**src/rtl/load_store_unit_pkg.sv**
```systemverilog
// rtl/load_store_unit_pkg.sv - funct3 width codes, FSM state encoding and access-geometry helpers
package load_store_unit_pkg;

  localparam logic [2:0] F3_B  = 3'b000;
  localparam logic [2:0] F3_H  = 3'b001;
  localparam logic [2:0] F3_W  = 3'b010;
  localparam logic [2:0] F3_BU = 3'b100;
  localparam logic [2:0] F3_HU = 3'b101;

  typedef enum logic [1:0] {
    IDLE    = 2'd0,
    ACCESS1 = 2'd1,
    ACCESS2 = 2'd2,
    RESP    = 2'd3
  } state_t;

  // Width codes 011/110/111 do not exist; stores have no unsigned variants.
  function automatic logic illegal_funct3(input logic write, input logic [2:0] funct3);
    return (funct3 == 3'b011) || (funct3[2:1] == 2'b11) || (write && funct3[2]);
  endfunction

  // Byte-lane pattern of an access at offset 0, indexed by the low two funct3 bits.
  function automatic logic [3:0] lane_base(input logic [1:0] width);
    case (width)
      2'b00:   return 4'b0001;
      2'b01:   return 4'b0011;
      default: return 4'b1111;
    endcase
  endfunction

  // An access is misaligned when it crosses a word boundary.
  function automatic logic misaligned(input logic [1:0] width, input logic [1:0] offset);
    case (width)
      2'b00:   return 1'b0;
      2'b01:   return offset == 2'd3;
      default: return offset != 2'd0;
    endcase
  endfunction

endpackage

```
**src/rtl/load_store_unit_load_extend.sv**
```systemverilog
// rtl/load_store_unit_load_extend.sv - byte select and sign/zero extension of a load result
module load_extend
  import load_store_unit_pkg::*;
(
  input  logic [55:0] words,
  input  logic [1:0]  offset,
  input  logic [2:0]  funct3,
  output logic [31:0] data
);

  logic [31:0] stream;

  // Pick the four bytes starting at the access offset; bytes past a second word are never needed.
  always_comb begin
    stream = words[31:0];
    case (offset)
      2'd0: stream = words[31:0];
      2'd1: stream = words[39:8];
      2'd2: stream = words[47:16];
      2'd3: stream = words[55:24];
      default: stream = words[31:0];
    endcase
  end

  // Keep the access size and extend according to the width code.
  always_comb begin
    data = stream;
    case (funct3)
      F3_B:    data = {{24{stream[7]}}, stream[7:0]};
      F3_H:    data = {{16{stream[15]}}, stream[15:0]};
      F3_BU:   data = {24'd0, stream[7:0]};
      F3_HU:   data = {16'd0, stream[15:0]};
      F3_W:    data = stream;
      default: data = stream;
    endcase
  end

endmodule

```
**src/rtl/load_store_unit.sv**
```systemverilog
// rtl/load_store_unit.sv - RV32 load/store unit with optional split of word-crossing accesses
module load_store_unit
  import load_store_unit_pkg::*;
#(
  parameter int MISALIGN_SPLIT = 1
) (
  input  logic        clk,
  input  logic        reset_n,
  input  logic        req_valid,
  output logic        req_ready,
  input  logic        req_write,
  input  logic [2:0]  req_funct3,
  input  logic [31:0] req_addr,
  input  logic [31:0] req_wdata,
  output logic        resp_valid,
  input  logic        resp_ready,
  output logic [31:0] resp_rdata,
  output logic        resp_error,
  output logic        mem_write_enable,
  output logic [31:0] mem_address,
  output logic [31:0] mem_write_data,
  output logic [3:0]  mem_write_mask,
  input  logic [31:0] mem_read_data
);

  state_t      state, state_next;
  logic        op_write, op_error, op_split, req_reject;
  logic [2:0]  op_funct3;
  logic [31:0] op_addr, op_wdata, word_lo, load_data;
  logic [23:0] word_hi;
  logic [29:0] word_index;
  logic [7:0]  lane_span;
  logic [63:0] data_span;

  assign req_reject = illegal_funct3(req_write, req_funct3) ||
                      (MISALIGN_SPLIT == 0 && misaligned(req_funct3[1:0], req_addr[1:0]));
  assign op_split   = misaligned(op_funct3[1:0], op_addr[1:0]);
  assign word_index = op_addr[31:2];
  // Low halves go to the first word, anything shifted past lane 3 spills into the second.
  assign lane_span  = {4'b0000, lane_base(op_funct3[1:0])} << op_addr[1:0];
  assign data_span  = {32'd0, op_wdata} << {op_addr[1:0], 3'b000};

  load_extend u_load_extend (
    .words  ({word_hi, word_lo}),
    .offset (op_addr[1:0]),
    .funct3 (op_funct3),
    .data   (load_data)
  );

  // State register; reset aborts any transaction in flight.
  always_ff @(posedge clk or negedge reset_n) begin
    if (!reset_n) state <= IDLE;
    else          state <= state_next;
  end

  // Request capture and load-word capture.
  always_ff @(posedge clk or negedge reset_n) begin
    if (!reset_n) begin
      op_write  <= 1'b0;
      op_error  <= 1'b0;
      op_funct3 <= 3'd0;
      op_addr   <= 32'd0;
      op_wdata  <= 32'd0;
      word_lo   <= 32'd0;
      word_hi   <= 24'd0;
    end else begin
      if (state == IDLE && req_valid) begin
        op_write  <= req_write;
        op_error  <= req_reject;
        op_funct3 <= req_funct3;
        op_addr   <= req_addr;
        op_wdata  <= req_wdata;
      end
      if (state == ACCESS1 && !op_write) word_lo <= mem_read_data;
      if (state == ACCESS2 && !op_write) word_hi <= mem_read_data[23:0];
    end
  end

  // Next-state and all outputs; memory signals are driven only during access cycles.
  always_comb begin
    state_next       = state;
    req_ready        = 1'b0;
    resp_valid       = 1'b0;
    resp_rdata       = 32'd0;
    resp_error       = 1'b0;
    mem_write_enable = 1'b0;
    mem_address      = 32'd0;
    mem_write_data   = 32'd0;
    mem_write_mask   = 4'd0;
    case (state)
      IDLE: begin
        req_ready = 1'b1;
        if (req_valid) state_next = req_reject ? RESP : ACCESS1;
      end
      ACCESS1: begin
        mem_write_enable = op_write;
        mem_address      = {2'b00, word_index};
        mem_write_mask   = lane_span[3:0];
        mem_write_data   = data_span[31:0];
        state_next       = op_split ? ACCESS2 : RESP;
      end
      ACCESS2: begin
        mem_write_enable = op_write;
        mem_address      = {2'b00, word_index + 30'd1};
        mem_write_mask   = lane_span[7:4];
        mem_write_data   = data_span[63:32];
        state_next       = RESP;
      end
      RESP: begin
        resp_valid = 1'b1;
        resp_error = op_error;
        resp_rdata = (op_write || op_error) ? 32'd0 : load_data;
        if (resp_ready) state_next = IDLE;
      end
      default: state_next = IDLE;
    endcase
  end

endmodule
```
**config.mk**
```make
export PLATFORM = ihp-sg13g2
export DESIGN_NAME = load_store_unit
export DESIGN_NICKNAME = d
export VERILOG_FILES = /design/src/rtl/load_store_unit_pkg.sv /design/src/rtl/load_store_unit_load_extend.sv /design/src/rtl/load_store_unit.sv
export SDC_FILE = /design/constraint.sdc
export NUM_CORES = 1
export LEC_CHECK = 0
export ABC_CLOCK_PERIOD_IN_PS = 1450
export BUFFER_PORTS_ARGS = -buffer_cell sg13g2_buf_2
export CORE_AREA = 30 30 191 194
export DETAILED_ROUTE_END_ITERATION = 16
export DIE_AREA = 0 0 221 224
export PLACE_DENSITY = 0.81
export SLEW_MARGIN = 15
export SYNTH_ARGS = -nofsm -noshare
export SYNTH_HDL_FRONTEND = slang
export SYNTH_SLANG_ARGS = --single-unit
```
**constraint.sdc**
```tcl
create_clock -name clk -period 1.45 [get_ports clk]
set_input_delay 0.145 -clock clk [delete_from_list [all_inputs] [get_ports clk]]
set_output_delay 0.145 -clock clk [all_outputs]
set_load 0.02 [all_outputs]
```
# After elaboration in Yosys (flattened, before gate mapping)
# Index checks and enable logic that the tools add are counted.
# word_totals
rom_bits	0
wordCells	58
mem_bits_rw	0
out_inout_bits	104
ff_bits	127
mem_count	0
latch_bits	0
# op_classes
bitwise	0
add_sub_neg	1
n_reduce_logical	15
muxes	18
eq_ne	14
shift	2
div_mod_pow	0
n_lt_le_gt_ge	0
multipliers	0
# ops
operator	n
32-bit case mux with 4 select lines	2
32-bit 2-to-1 mux	2
32-bit case mux with 2 select lines	1
32-bit by 5-bit << shifter with 64-bit output	1
30-bit case mux with 2 select lines	1
30-bit by 1-bit adder with 30-bit output, second input constant	1
4-bit case mux with 2 select lines	2
2-bit equality test, second input constant	5
2-bit case mux with 4 select lines	1
4-bit by 2-bit << shifter with 8-bit output	1
2-bit by 1-bit equality test with 1-bit output, second input constant	3
3-bit equality test, second input constant	2
2-bit zero test	3
2-bit 2-to-1 mux	3
1-bit 2-to-1 mux	5
1-bit logical AND	4
2-bit inequality test, second input constant	2
3-bit by 1-bit equality test with 1-bit output, second input constant	1
3-bit by 2-bit equality test with 1-bit output, second input constant	1
3-bit zero test	1
1-bit logical OR	3
1-bit case mux with 2 select lines	1
2-bit AND reduction	1
2-bit nonzero test	1
other kinds (2)	2

# Logic depth before layout (Yosys ltp)
# Gate-level depths: netlist (run 1).
# logic_depth
depth_word	6
depth_mapped	7
depth_no_buf	4

# Hierarchy
# A second synthesis (run 1) with hierarchy kept.
# unflattened
cells_unflattened	690
area_unflattened_um2	13888.2
# by_module_without_submodules
mod	area_per_inst_um2	cells_each	n_inst	seq_area_each_um2
load_store_unit	11912.3	597	1	6221.6
load_extend	1975.9	93	1	0.0

# Least setup slack after synthesis (run 1)
# Ideal clock, no wire load.
# synth_timing
kind	reg2out
from	register op_addr[2]
to	output port mem_address[29]
arrival_ns	1.093
path_slack_ns	0.212
path_stages_with_launch	8
n_path_buf	3
cell_sequence	dfrbpq_1 -> buf_8 -> and4_1 -> buf_8 -> nand3_1 -> buf_4 -> nor4_2 -> mux2_1
# synth_between
elab_chain_len	2
# synth_rtl
element	line_no	text
start, declared	load_store_unit.sv:29	logic [31:0] op_addr, op_wdata, word_lo, load_data;
start signal, assigned	load_store_unit.sv:71	op_addr <= req_addr;
30-bit by 1-bit adder with 30-bit output	load_store_unit.sv:104	mem_address = {2'b00, word_index + 30'd1};
30-bit case mux with 2 select lines	load_store_unit.sv:90	case (state)
end, declared	load_store_unit.sv:20	output logic [31:0] mem_address,
# Every way passes these cells.

# Worst setup path in the final report (run 1)
# layout_timing
from	register op_addr[6]
to	output port mem_address[11]
# The elaborated chain is that of the path after synthesis.

==> results_dict.tcl, run 1 <==
set metrics [dict create \
    outcome "finished with violations" \
    violations "fanout limit, setup timing" \
    port-buffer-count 205 \
    synth_top_area_share_pct 44.3 \
    crit_top_cell "buf_8" \
    power_w 0.0273 \
    clockRootBuffer "buf_8" \
    boundaryPins 208 \
    drv_slew 0 \
    cp_num_buf_inv 5 \
    dp.cells 991 \
    post_drt_wl_per_cell_um 46.6 \
    yosys_warnings 1 \
    instances_no_fill 1233 \
    hold_viol_final 0 \
    drtAntennaViolNets 0 \
    rsz0062_at_grt "true" \
    path_class "reg2out" \
    reg2reg_depth 10 \
    cp_cell_sequence "and4_1 -> nand3_1 -> buf_8 -> buf_16 -> buf_16 -> buf_8 -> or3_1 -> a21oi_2 -> buf_8" \
    layout_min_cycle_time_ps 1800 \
    grt_usage_pct 12.6 \
    htreeDepth 5 \
    critPathTopFamily "simple AND/OR/NAND/NOR gates" \
    die_w_um 221 \
    grt_start_max_net_pins 17 \
    synth_flop_cell "dfrbpq_1" \
    syn_area_um2 14000 \
    hold_ws_ps 54.7 \
    nets 1338 \
    peakVddDrop_v 0.0250 \
    timing.critical_path.from_type "register" \
    crit_path_end_kind "output port" \
    clkTransAtPathRegs_ps 20 \
    synth_area_per_cell_um2 19.1 \
    critical_path.max_fanout 7 \
    dieHeight_um 224 \
    reg2reg_from "state[0]" \
    grt_pass1_vias 8276 \
    place_congestion 0.558 \
    yosys-top-cells-count "155 x mux2_1, 127 x dfrbpq_1, 49 x nand2_1" \
    drive_gt1_share_pct 41.3 \
    vias_per_cell 7.57 \
    min_from "resp_ready" \
    die_area_um2 49500 \
    synth-seq-area-share_pct 44.3 \
    clock_skew_ps 13.5 \
    timing.reg2reg.setup_slack_ps 0 \
    clock-sinks 127 \
    nFillCells 541 \
    timing.rr.end "op_wdata[22]" \
    worst_pin_slew_ps 305 \
    synth.most_common_cell "mux2_1" \
    netlist_top_cells_area "dfrbpq_1 44%, mux2_1 20%, mux4_1 7.9%, o21ai_1 2.9%, a21oi_1 2.8%" \
    synthCells 734 \
    drc 0 \
    cts_tree "built" \
    diodes 0 \
    vias 9333 \
    initial_core_util_pct 53.9 \
    grt-ovfl-total 0 \
    synthToLayoutAreaGrowth_pct 64.9 \
    drt_iter0_drc 1050 \
    drt-pass1-iter-count 5 \
    worstPathArrival_ps 1660 \
    setup_viol 97 \
    max_stage_delay_ps 190 \
    finalSetupTns_ps -14230 \
    routed_wl_mm 57.5 \
    tapCellCount 0 \
    cp_slowest_cell "dfrbpq_2" \
    p_leak_nw 528 \
    drv_fanout 1 \
    clockBufferDepth 3 \
    core_area_um2 26100 \
    cts_made_buffers 49 \
    maxSlewHeadroom_pct 87.8 \
    whs_endpoint "state[1]" \
    synth_cell_types 36 \
    min_path_type "in2reg" \
    grt_pass1_wl_mm 69.9 \
    grt_antenna_before_repair 0 \
    worst_slack_ps -353 \
    finalCritPeriodShare_pct 124 \
    power.density_nw_per_um2 1180 \
    clk_latency_ps 370 \
    hpwlAfterDp_mm 28.0 \
    drv_cap 0 \
    ys_ff_latch 127 \
    synth_top_cell_by_area "dfrbpq_1" \
    cp.required_ps 1310 \
    dpl_worst_slack_ps 75.5 \
    max_freq_mhz 555 \
    whs_path_depth 4 \
    fp-row-count 43 \
]
[final cells by class]
cell class | instances | area [um^2] | share of cell area (%)
Timing Repair Buffer | 520 | 7810 | 33.7
Clock inverter | 1 | 5.44 | 0.0235
Multi-Input combinational cell | 504 | 7390 | 31.9
Clock buffer | 49 | 1500 | 6.49
Tie cell | 2 | 14.5 | 0.0627
Sequential cell | 127 | 6260 | 27.0
Inverter | 30 | 185 | 0.799
[worst register-to-register path, delay by kind of cell, from the launching register on]
kind	cells	stage delay, ps
DFF	1	200
and+or+nand+nor	2	240
muxes	1	150
buffers and inverters	7	740
[metal layers]
layer | track usage, % | vias to the layer above | routed length, um
Metal2 | 33.3 | 4592 | 27500
Metal4 | 2.30 | 26 | 8720
Metal3 | 16.7 | 969 | 21200
Metal1 | - | 3746 | -
Metal5 | 0 | - | 106
[flip-flops by register name (all words and copies together) (netlist names)]
register	cells
op_addr	32
word_lo	32
op_write	1
op_error	1
word_hi	24
state	2
op_wdata	32
op_funct3	3
[power breakdown]
group	internal [W]	switching [W]
Clock	0.00327	0.00149
Sequential	0.00723	0.00129
Combinational	0.00759	0.00642
Total	0.0181	0.00920
[worst max path at each step]
| stage | from | to | slack (ps) | depth (start not counted) |
|---|---|---|---|---|
| after global routing | op_addr[6] | mem_address[13] | -440 | 8 |
| after CTS | op_addr[17] | mem_address[29] | -210 | 6 |
| final | op_addr[6] | mem_address[11] | -350 | 9 |
| after detailed placement | state[0] | op_wdata[1] | 80 | 6 |
| after floorplan | op_addr[2] | mem_address[29] | 210 | 7 |
| after global placement | state[1] | op_addr[26] | 100 | 6 |
[repair_timing]
action,in CTS,in global routing
endpoints found under the hold margin,126,0
gates resized for setup,243,163
pin swaps,57,77
cloned,0,0
setup buffers,64,44
hold buffers,101,0
endpoints found under the setup margin,97,171
[cells by family after synthesis]
family,count (synthesis),synth area share (%)
AOI/OAI and AO/OA,113,7.64
muxes,184,27.9
and+or+nand+nor,198,12.9
xor gates and xnor gates,9,0.930
other,1,0.0517
buffers and inverters,102,6.28
DFF,127,44.3
[cells in the final DEF, fill, tap and decap left out, drive strengths merged, types with 10 or more instances in the layout]
cell | netlist | final
mux4 | 29 | 29
nor2b | 25 | 25
dlygate4sd3 | 0 | 101
a22oi | 23 | 23
dfrbpq | 127 | 127
a21oi | 43 | 43
inv | 30 | 31
nor3 | 18 | 18
nand3 | 10 | 10
buf | 72 | 468
mux2 | 155 | 155
nand2 | 50 | 50
nor2 | 49 | 49
o21ai | 45 | 45
[through the flow]
stage / utilization [%] / cell area (um^2)
floorplan: - / 14000
global placement: 62.4 / 16300
detailed placement: 62.4 / 16300
CTS: 83.6 / 21800
global route: 88.9 / 23200
finish: 88.9 / 23200
(Power assumes the default switching activity.)
==> inputs of run 2 (changes only) <==
--- a/config.mk
+++ b/config.mk
@@ -5,7 +5,7 @@
 export SDC_FILE = /design/constraint.sdc
 export NUM_CORES = 1
 export LEC_CHECK = 0
-export ABC_CLOCK_PERIOD_IN_PS = 1450
+export ABC_CLOCK_PERIOD_IN_PS = 2300
 export BUFFER_PORTS_ARGS = -buffer_cell sg13g2_buf_2
 export CORE_AREA = 30 30 191 194
 export DETAILED_ROUTE_END_ITERATION = 16
==> constraint.sdc (replaced) <==
create_clock -name clk -period 2.3 [get_ports clk]
set_input_delay 0.23 -clock clk [delete_from_list [all_inputs] [get_ports clk]]
set_output_delay 0.23 -clock clk [all_outputs]
set_load 0.02 [all_outputs]
==> run 2 against run 1 <==
Compared with the run above: critical path depth is 2 lower; largest power group is now registers; the run ends with fanout limit unresolved; hold slack worse by 11 ps; first-iteration DRC count is 56% lower; largest cell class is now multi-input combinational cells.
==> results_dict.tcl, run 2 (synthesis results as in run 1) <==
set metrics [dict create \
    outcome "finished with violations" \
    violations "fanout limit" \
    hpwlAfterDp_mm 27.4 \
    cts_made_buffers 49 \
    vias 6510 \
    swShare_pct 30.4 \
    worst_slack_ps 164 \
    hold_ws_ps 43.3 \
    mostFrequentLayoutCell "buf_2" \
    final_cell_mix "208 x buf_2, 155 x mux2_1, 127 x dfrbpq_1" \
    grt_usage_pct 9.05 \
    grt_pass1_vias 6594 \
    p_switching_w 0.00400 \
    synthToLayoutAreaGrowth_pct 23.9 \
    clockRootBuffer "buf_8" \
    drtAntennaViolNets 0 \
    timing.reg2reg.setup_slack_ps 680 \
    tapCellCount 0 \
    finalSetupTns_ps 0 \
    path_class "reg2out" \
    metal2_length_mm 18.1 \
    drv_slew 0 \
    grt_start_max_net_pins 17 \
    grt-ovfl-total 0 \
    crit_path_end_kind "output port" \
    die_area_um2 49500 \
    cts_resized 0 \
    final_area_um2 17400 \
    max_freq_mhz 468 \
    nets 1113 \
    post_drt_wl_per_cell_um 34.2 \
    initial_core_util_pct 53.9 \
    utilization_pct 66.8 \
    power.density_nw_per_um2 756 \
    drive_gt1_share_pct 27.1 \
    cts-hold-fix-buffers 0 \
    p_leak_nw 685 \
    sequentialPowerShare_pct 39.7 \
    place_congestion 0.555 \
    diodes 0 \
    grt_antenna_before_repair 0 \
    wl_metal3_mm 15.1 \
    clockPowerShare_pct 21.8 \
    vias_per_cell 6.46 \
    worstPathArrival_ps 1910 \
    worst_pin_slew_ps 415 \
    place_area_um2 15800 \
    postCtsSetupRepairBufs 0 \
    fp-row-count 43 \
    layout_min_cycle_time_ps 2140 \
    finalCritPeriodShare_pct 92.9 \
    clockBufferDepth 3 \
    routed_wl_mm 34.5 \
    largestRegisters "op_addr x32, op_wdata x32, word_lo x32" \
    cts_tree "built" \
    htreeDepth 5 \
    setup_viol 0 \
    core_area_um2 26100 \
    clk_latency_ps 380 \
    drt_iter0_drc 464 \
    clock_skew_ps 17.3 \
    dieHeight_um 224 \
    clkTransAtPathRegs_ps 20 \
    port-buffer-count 205 \
    die_w_um 221 \
    drv_fanout 1 \
    boundaryPins 208 \
    wl_metal4_mm 1.32 \
    drc 0 \
    drt-pass1-iter-count 4 \
    maxSlewHeadroom_pct 83.5 \
    drv_cap 0 \
    min_path_type "in2reg" \
    timing.critical_path.from_type "register" \
    peakVddDrop_v 0.0159 \
    comb_power_share_pct 38.5 \
    grt_pass1_wl_mm 50.5 \
    hold_viol_final 0 \
    nFillCells 1206 \
    intPower_w 0.00915 \
    cp.required_ps 2070 \
    clock-sinks 127 \
    dpl_worst_slack_ps 566 \
    rsz0062_at_grt "false" \
    critical_path.max_fanout 8 \
]
run 2: changes by cell type in the layout (fill, tap and decap cells not counted), sizes merged:
cell	delta
buf	-128
dlygate4sd3	-97
run 2: cell type report:
class	instances	area, um^2	area share (%)
Timing Repair Buffer	295	2550	14.7
Multi-Input combinational cell	504	6930	39.8
Clock buffer	49	1500	8.65
Clock inverter	1	5.44	0.0313
Tie cell	2	14.5	0.0834
Inverter	30	163	0.939
Sequential cell	127	6220	35.8
run 2: path summary, 6_finish.rpt:
path / start / to / cells after the start
min: mem_read_data[28] / word_lo[28] / 2
max: op_addr[1] / resp_rdata[28] / 7
max in group asynchronous: reset_n / word_lo[28] / 4
max reg2reg: state[0] / word_lo[6] / 5
min in group asynchronous: reset_n / word_lo[16] / 1
min reg2reg: word_lo[4] / word_lo[4] / 1
run 2: power groups by stage:
| stage | Combinational (W) | Clock, W | Sequential [W] |
|---|---|---|---|
| floorplan | 0.00391 | 0 | 0.00491 |
| global placement | 0.00493 | 0 | 0.00518 |
| detailed placement | 0.00502 | 0 | 0.00523 |
| CTS | 0.00508 | 0.00289 | 0.00522 |
| global route | 0.00547 | 0.00301 | 0.00534 |
| finish | 0.00506 | 0.00287 | 0.00522 |
run 2: through the flow:
stage	std cells	total power (W)
after global routing	1008	0.0138
after global placement	954	0.0101
after floorplan	735	0.00883
after CTS	1004	0.0132
final	1008	0.0131
after detailed placement	954	0.0103
run 2: metal layers:
| layer | track usage (%) | vias up | part of all wire [%] |
|---|---|---|---|
| Metal5 | 0 | - | 0 |
| Metal4 | 0.207 | 0 | 3.8 |
| Metal3 | 14.2 | 206 | 44 |
| Metal2 | 22.6 | 3018 | 52 |
| Metal1 | - | 3286 | - |
run 2: worst max-delay path, stage by stage, from the launching register on:
cell      delay, ps
dfrbpq_1        180
buf_1           160
buf_1           290
buf_1           340
mux4_1          320
nand2_1          60
a21oi_1          70
buf_2           120
==> inputs of run 3 (changes only) <==
--- a/config.mk
+++ b/config.mk
@@ -6,11 +6,11 @@
 export NUM_CORES = 1
 export LEC_CHECK = 0
 export ABC_CLOCK_PERIOD_IN_PS = 2300
-export BUFFER_PORTS_ARGS = -buffer_cell sg13g2_buf_2
 export CORE_AREA = 30 30 191 194
 export DETAILED_ROUTE_END_ITERATION = 16
 export DIE_AREA = 0 0 221 224
-export PLACE_DENSITY = 0.81
+export DONT_BUFFER_PORTS = 1
+export PLACE_DENSITY = 0.74
 export SLEW_MARGIN = 15
 export SYNTH_ARGS = -nofsm -noshare
 export SYNTH_HDL_FRONTEND = slang
==> run 3 against run 2 <==
Compared with the run above: first-iteration DRC count is 9.1% higher; the run ends with hold timing, fanout limit unresolved; largest power group unchanged; routed wire length is 0.87% higher; total power is 2.7% lower; highest routed layer is now Metal5; critical path type unchanged.
==> results_dict.tcl, run 3 (synthesis results as in run 1) <==
set metrics [dict create \
    critPathTopFamily "buffers and inverters" \
    maxSlewHeadroom_pct 81.3 \
    crit_path_end_kind "output port" \
    swShare_pct 30.9 \
    cts_tree "built" \
    nets 990 \
    crit_top_cell "buf_1" \
    comb_power_share_pct 36.5 \
    hold_ws_ps -17.4 \
    core_area_um2 26100 \
    drv_slew 0 \
    port-buffer-count 0 \
    nFillCells 1131 \
    cp.required_ps 2070 \
    postCtsSetupRepairBufs 0 \
    synthToLayoutAreaGrowth_pct 21.4 \
    clockBufferDepth 3 \
    final_cell_mix "155 x mux2_1, 127 x dfrbpq_1, 103 x dlygate4sd3_1" \
    largestRegisters "op_addr x32, op_wdata x32, word_lo x32" \
    cp_slowest_cell "nand2_1" \
    boundaryPins 208 \
    intPower_w 0.00884 \
    hpwlAfterDp_mm 25.7 \
    cp_cell_sequence "buf_1 -> and2_1 -> nand2_1 -> buf_1 -> buf_1 -> a21oi_1" \
    clockPowerShare_pct 22.6 \
    drtAntennaViolNets 0 \
    routed_wl_mm 34.8 \
    grt-ovfl-total 0 \
    dieHeight_um 224 \
    sequentialPowerShare_pct 40.9 \
    setup_viol 0 \
    timing.critical_path.from_type "register" \
    die_area_um2 49500 \
    cts_made_buffers 49 \
    grt_pass1_wl_mm 51.0 \
    worst_pin_slew_ps 469 \
    grt_usage_pct 9.19 \
    clock_skew_ps 11.9 \
    wl_metal3_mm 14.6 \
    clock-sinks 127 \
    p_leak_nw 728 \
    htreeDepth 5 \
    top_layer_used "Metal5" \
    rsz0062_at_grt "false" \
    cp_num_buf_inv 3 \
    drive_gt1_share_pct 8.59 \
    drv_fanout 2 \
    critical_path.max_fanout 8 \
    drc 0 \
    clk_latency_ps 370 \
    dp.cells 732 \
    vias 6281 \
    power.density_nw_per_um2 750 \
    vias_per_cell 7.10 \
    tapCellCount 0 \
    metal2_length_mm 18.0 \
    die_w_um 221 \
    mostFrequentLayoutCell "mux2_1" \
    max_freq_mhz 465 \
    clkTransAtPathRegs_ps 20 \
    grt_start_max_net_pins 128 \
    layout_min_cycle_time_ps 2150 \
    instances_no_fill 885 \
    finalSetupTns_ps 0 \
    finalCritPeriodShare_pct 93.5 \
    drv_cap 0 \
    post_drt_wl_per_cell_um 39.3 \
    path_class "reg2out" \
    violations "hold timing, fanout limit" \
    grt_antenna_before_repair 0 \
    clockRootBuffer "buf_8" \
    drt_iter0_drc 506 \
    initial_core_util_pct 53.9 \
    max_stage_delay_ps 290 \
    hold_viol_final 8 \
    wl_metal4_mm 2.21 \
    place_congestion 0.556 \
    timing.reg2reg.setup_slack_ps 610 \
    peakVddDrop_v 0.0177 \
    grt_pass1_vias 6371 \
    fp-row-count 43 \
    cts_resized 0 \
    worstPathArrival_ps 1920 \
    diodes 0 \
    drt-pass1-iter-count 5 \
    p_switching_w 0.00395 \
    min_path_type "in2async" \
    power_w 0.0128 \
    utilization_pct 65.4 \
    outcome "finished with violations" \
]
run 3: path summary, 6_finish.rpt:
kind | depth (start not counted) | startpoint | end
setup / recovery | 6 | state[0] | resp_rdata[12]
hold / removal | 0 | reset_n | word_lo[18]
setup reg to reg | 5 | state[1] | word_hi[7]
hold reg to reg | 1 | op_wdata[28] | op_wdata[28]
max in group asynchronous | 1 | reset_n | word_lo[13]
min in group clk | 3 | resp_ready | state[1]
run 3: timing repair:
action	CTS	global route
endpoints found under the hold margin	126	13
hold buffers	101	2
endpoints found under the setup margin	0	0
run 3: layout make-up:
type	count	area [um^2]	area share (%)
tie cells	2	14.5	0.0851
clock buffers	49	1500	8.82
multi-input cells	504	6930	40.7
clock inverters	1	5.44	0.0319
flip-flops and latches	127	6220	36.5
inverters	30	163	0.958
repair buffers	172	2210	13.0
run 3: power by group through the flow:
stage	combinational, W	clock [W]	sequential [W]
6_report	0.00468	0.00288	0.00523
4_1_cts	0.00465	0.00291	0.00522
5_1_grt	0.00504	0.00303	0.00535
2_1_floorplan	0.00391	0	0.00491
3_3_place_gp	0.00437	0	0.00516
3_5_place_dp	0.00450	0	0.00522
run 3: per-stage QoR:
| stage | cell area [um^2] | hold WS (ps) | worst slack (ps) |
|---|---|---|---|
| CTS | 17000 | 13.7 | 170 |
| global placement | 13900 | 308 | 687 |
| finish | 17000 | -17.4 | 150 |
| floorplan | 14000 | 299 | 977 |
| detailed placement | 13900 | 310 | 613 |
| global route | 17000 | 10.4 | 25.4 |
run 3: per-layer routing:
metal | track usage [%] | vias up
Metal1 | - | 3040
Metal2 | 22.9 | 2976
Metal4 | 0.847 | 2
Metal3 | 13.9 | 263
Metal5 | 0 | -
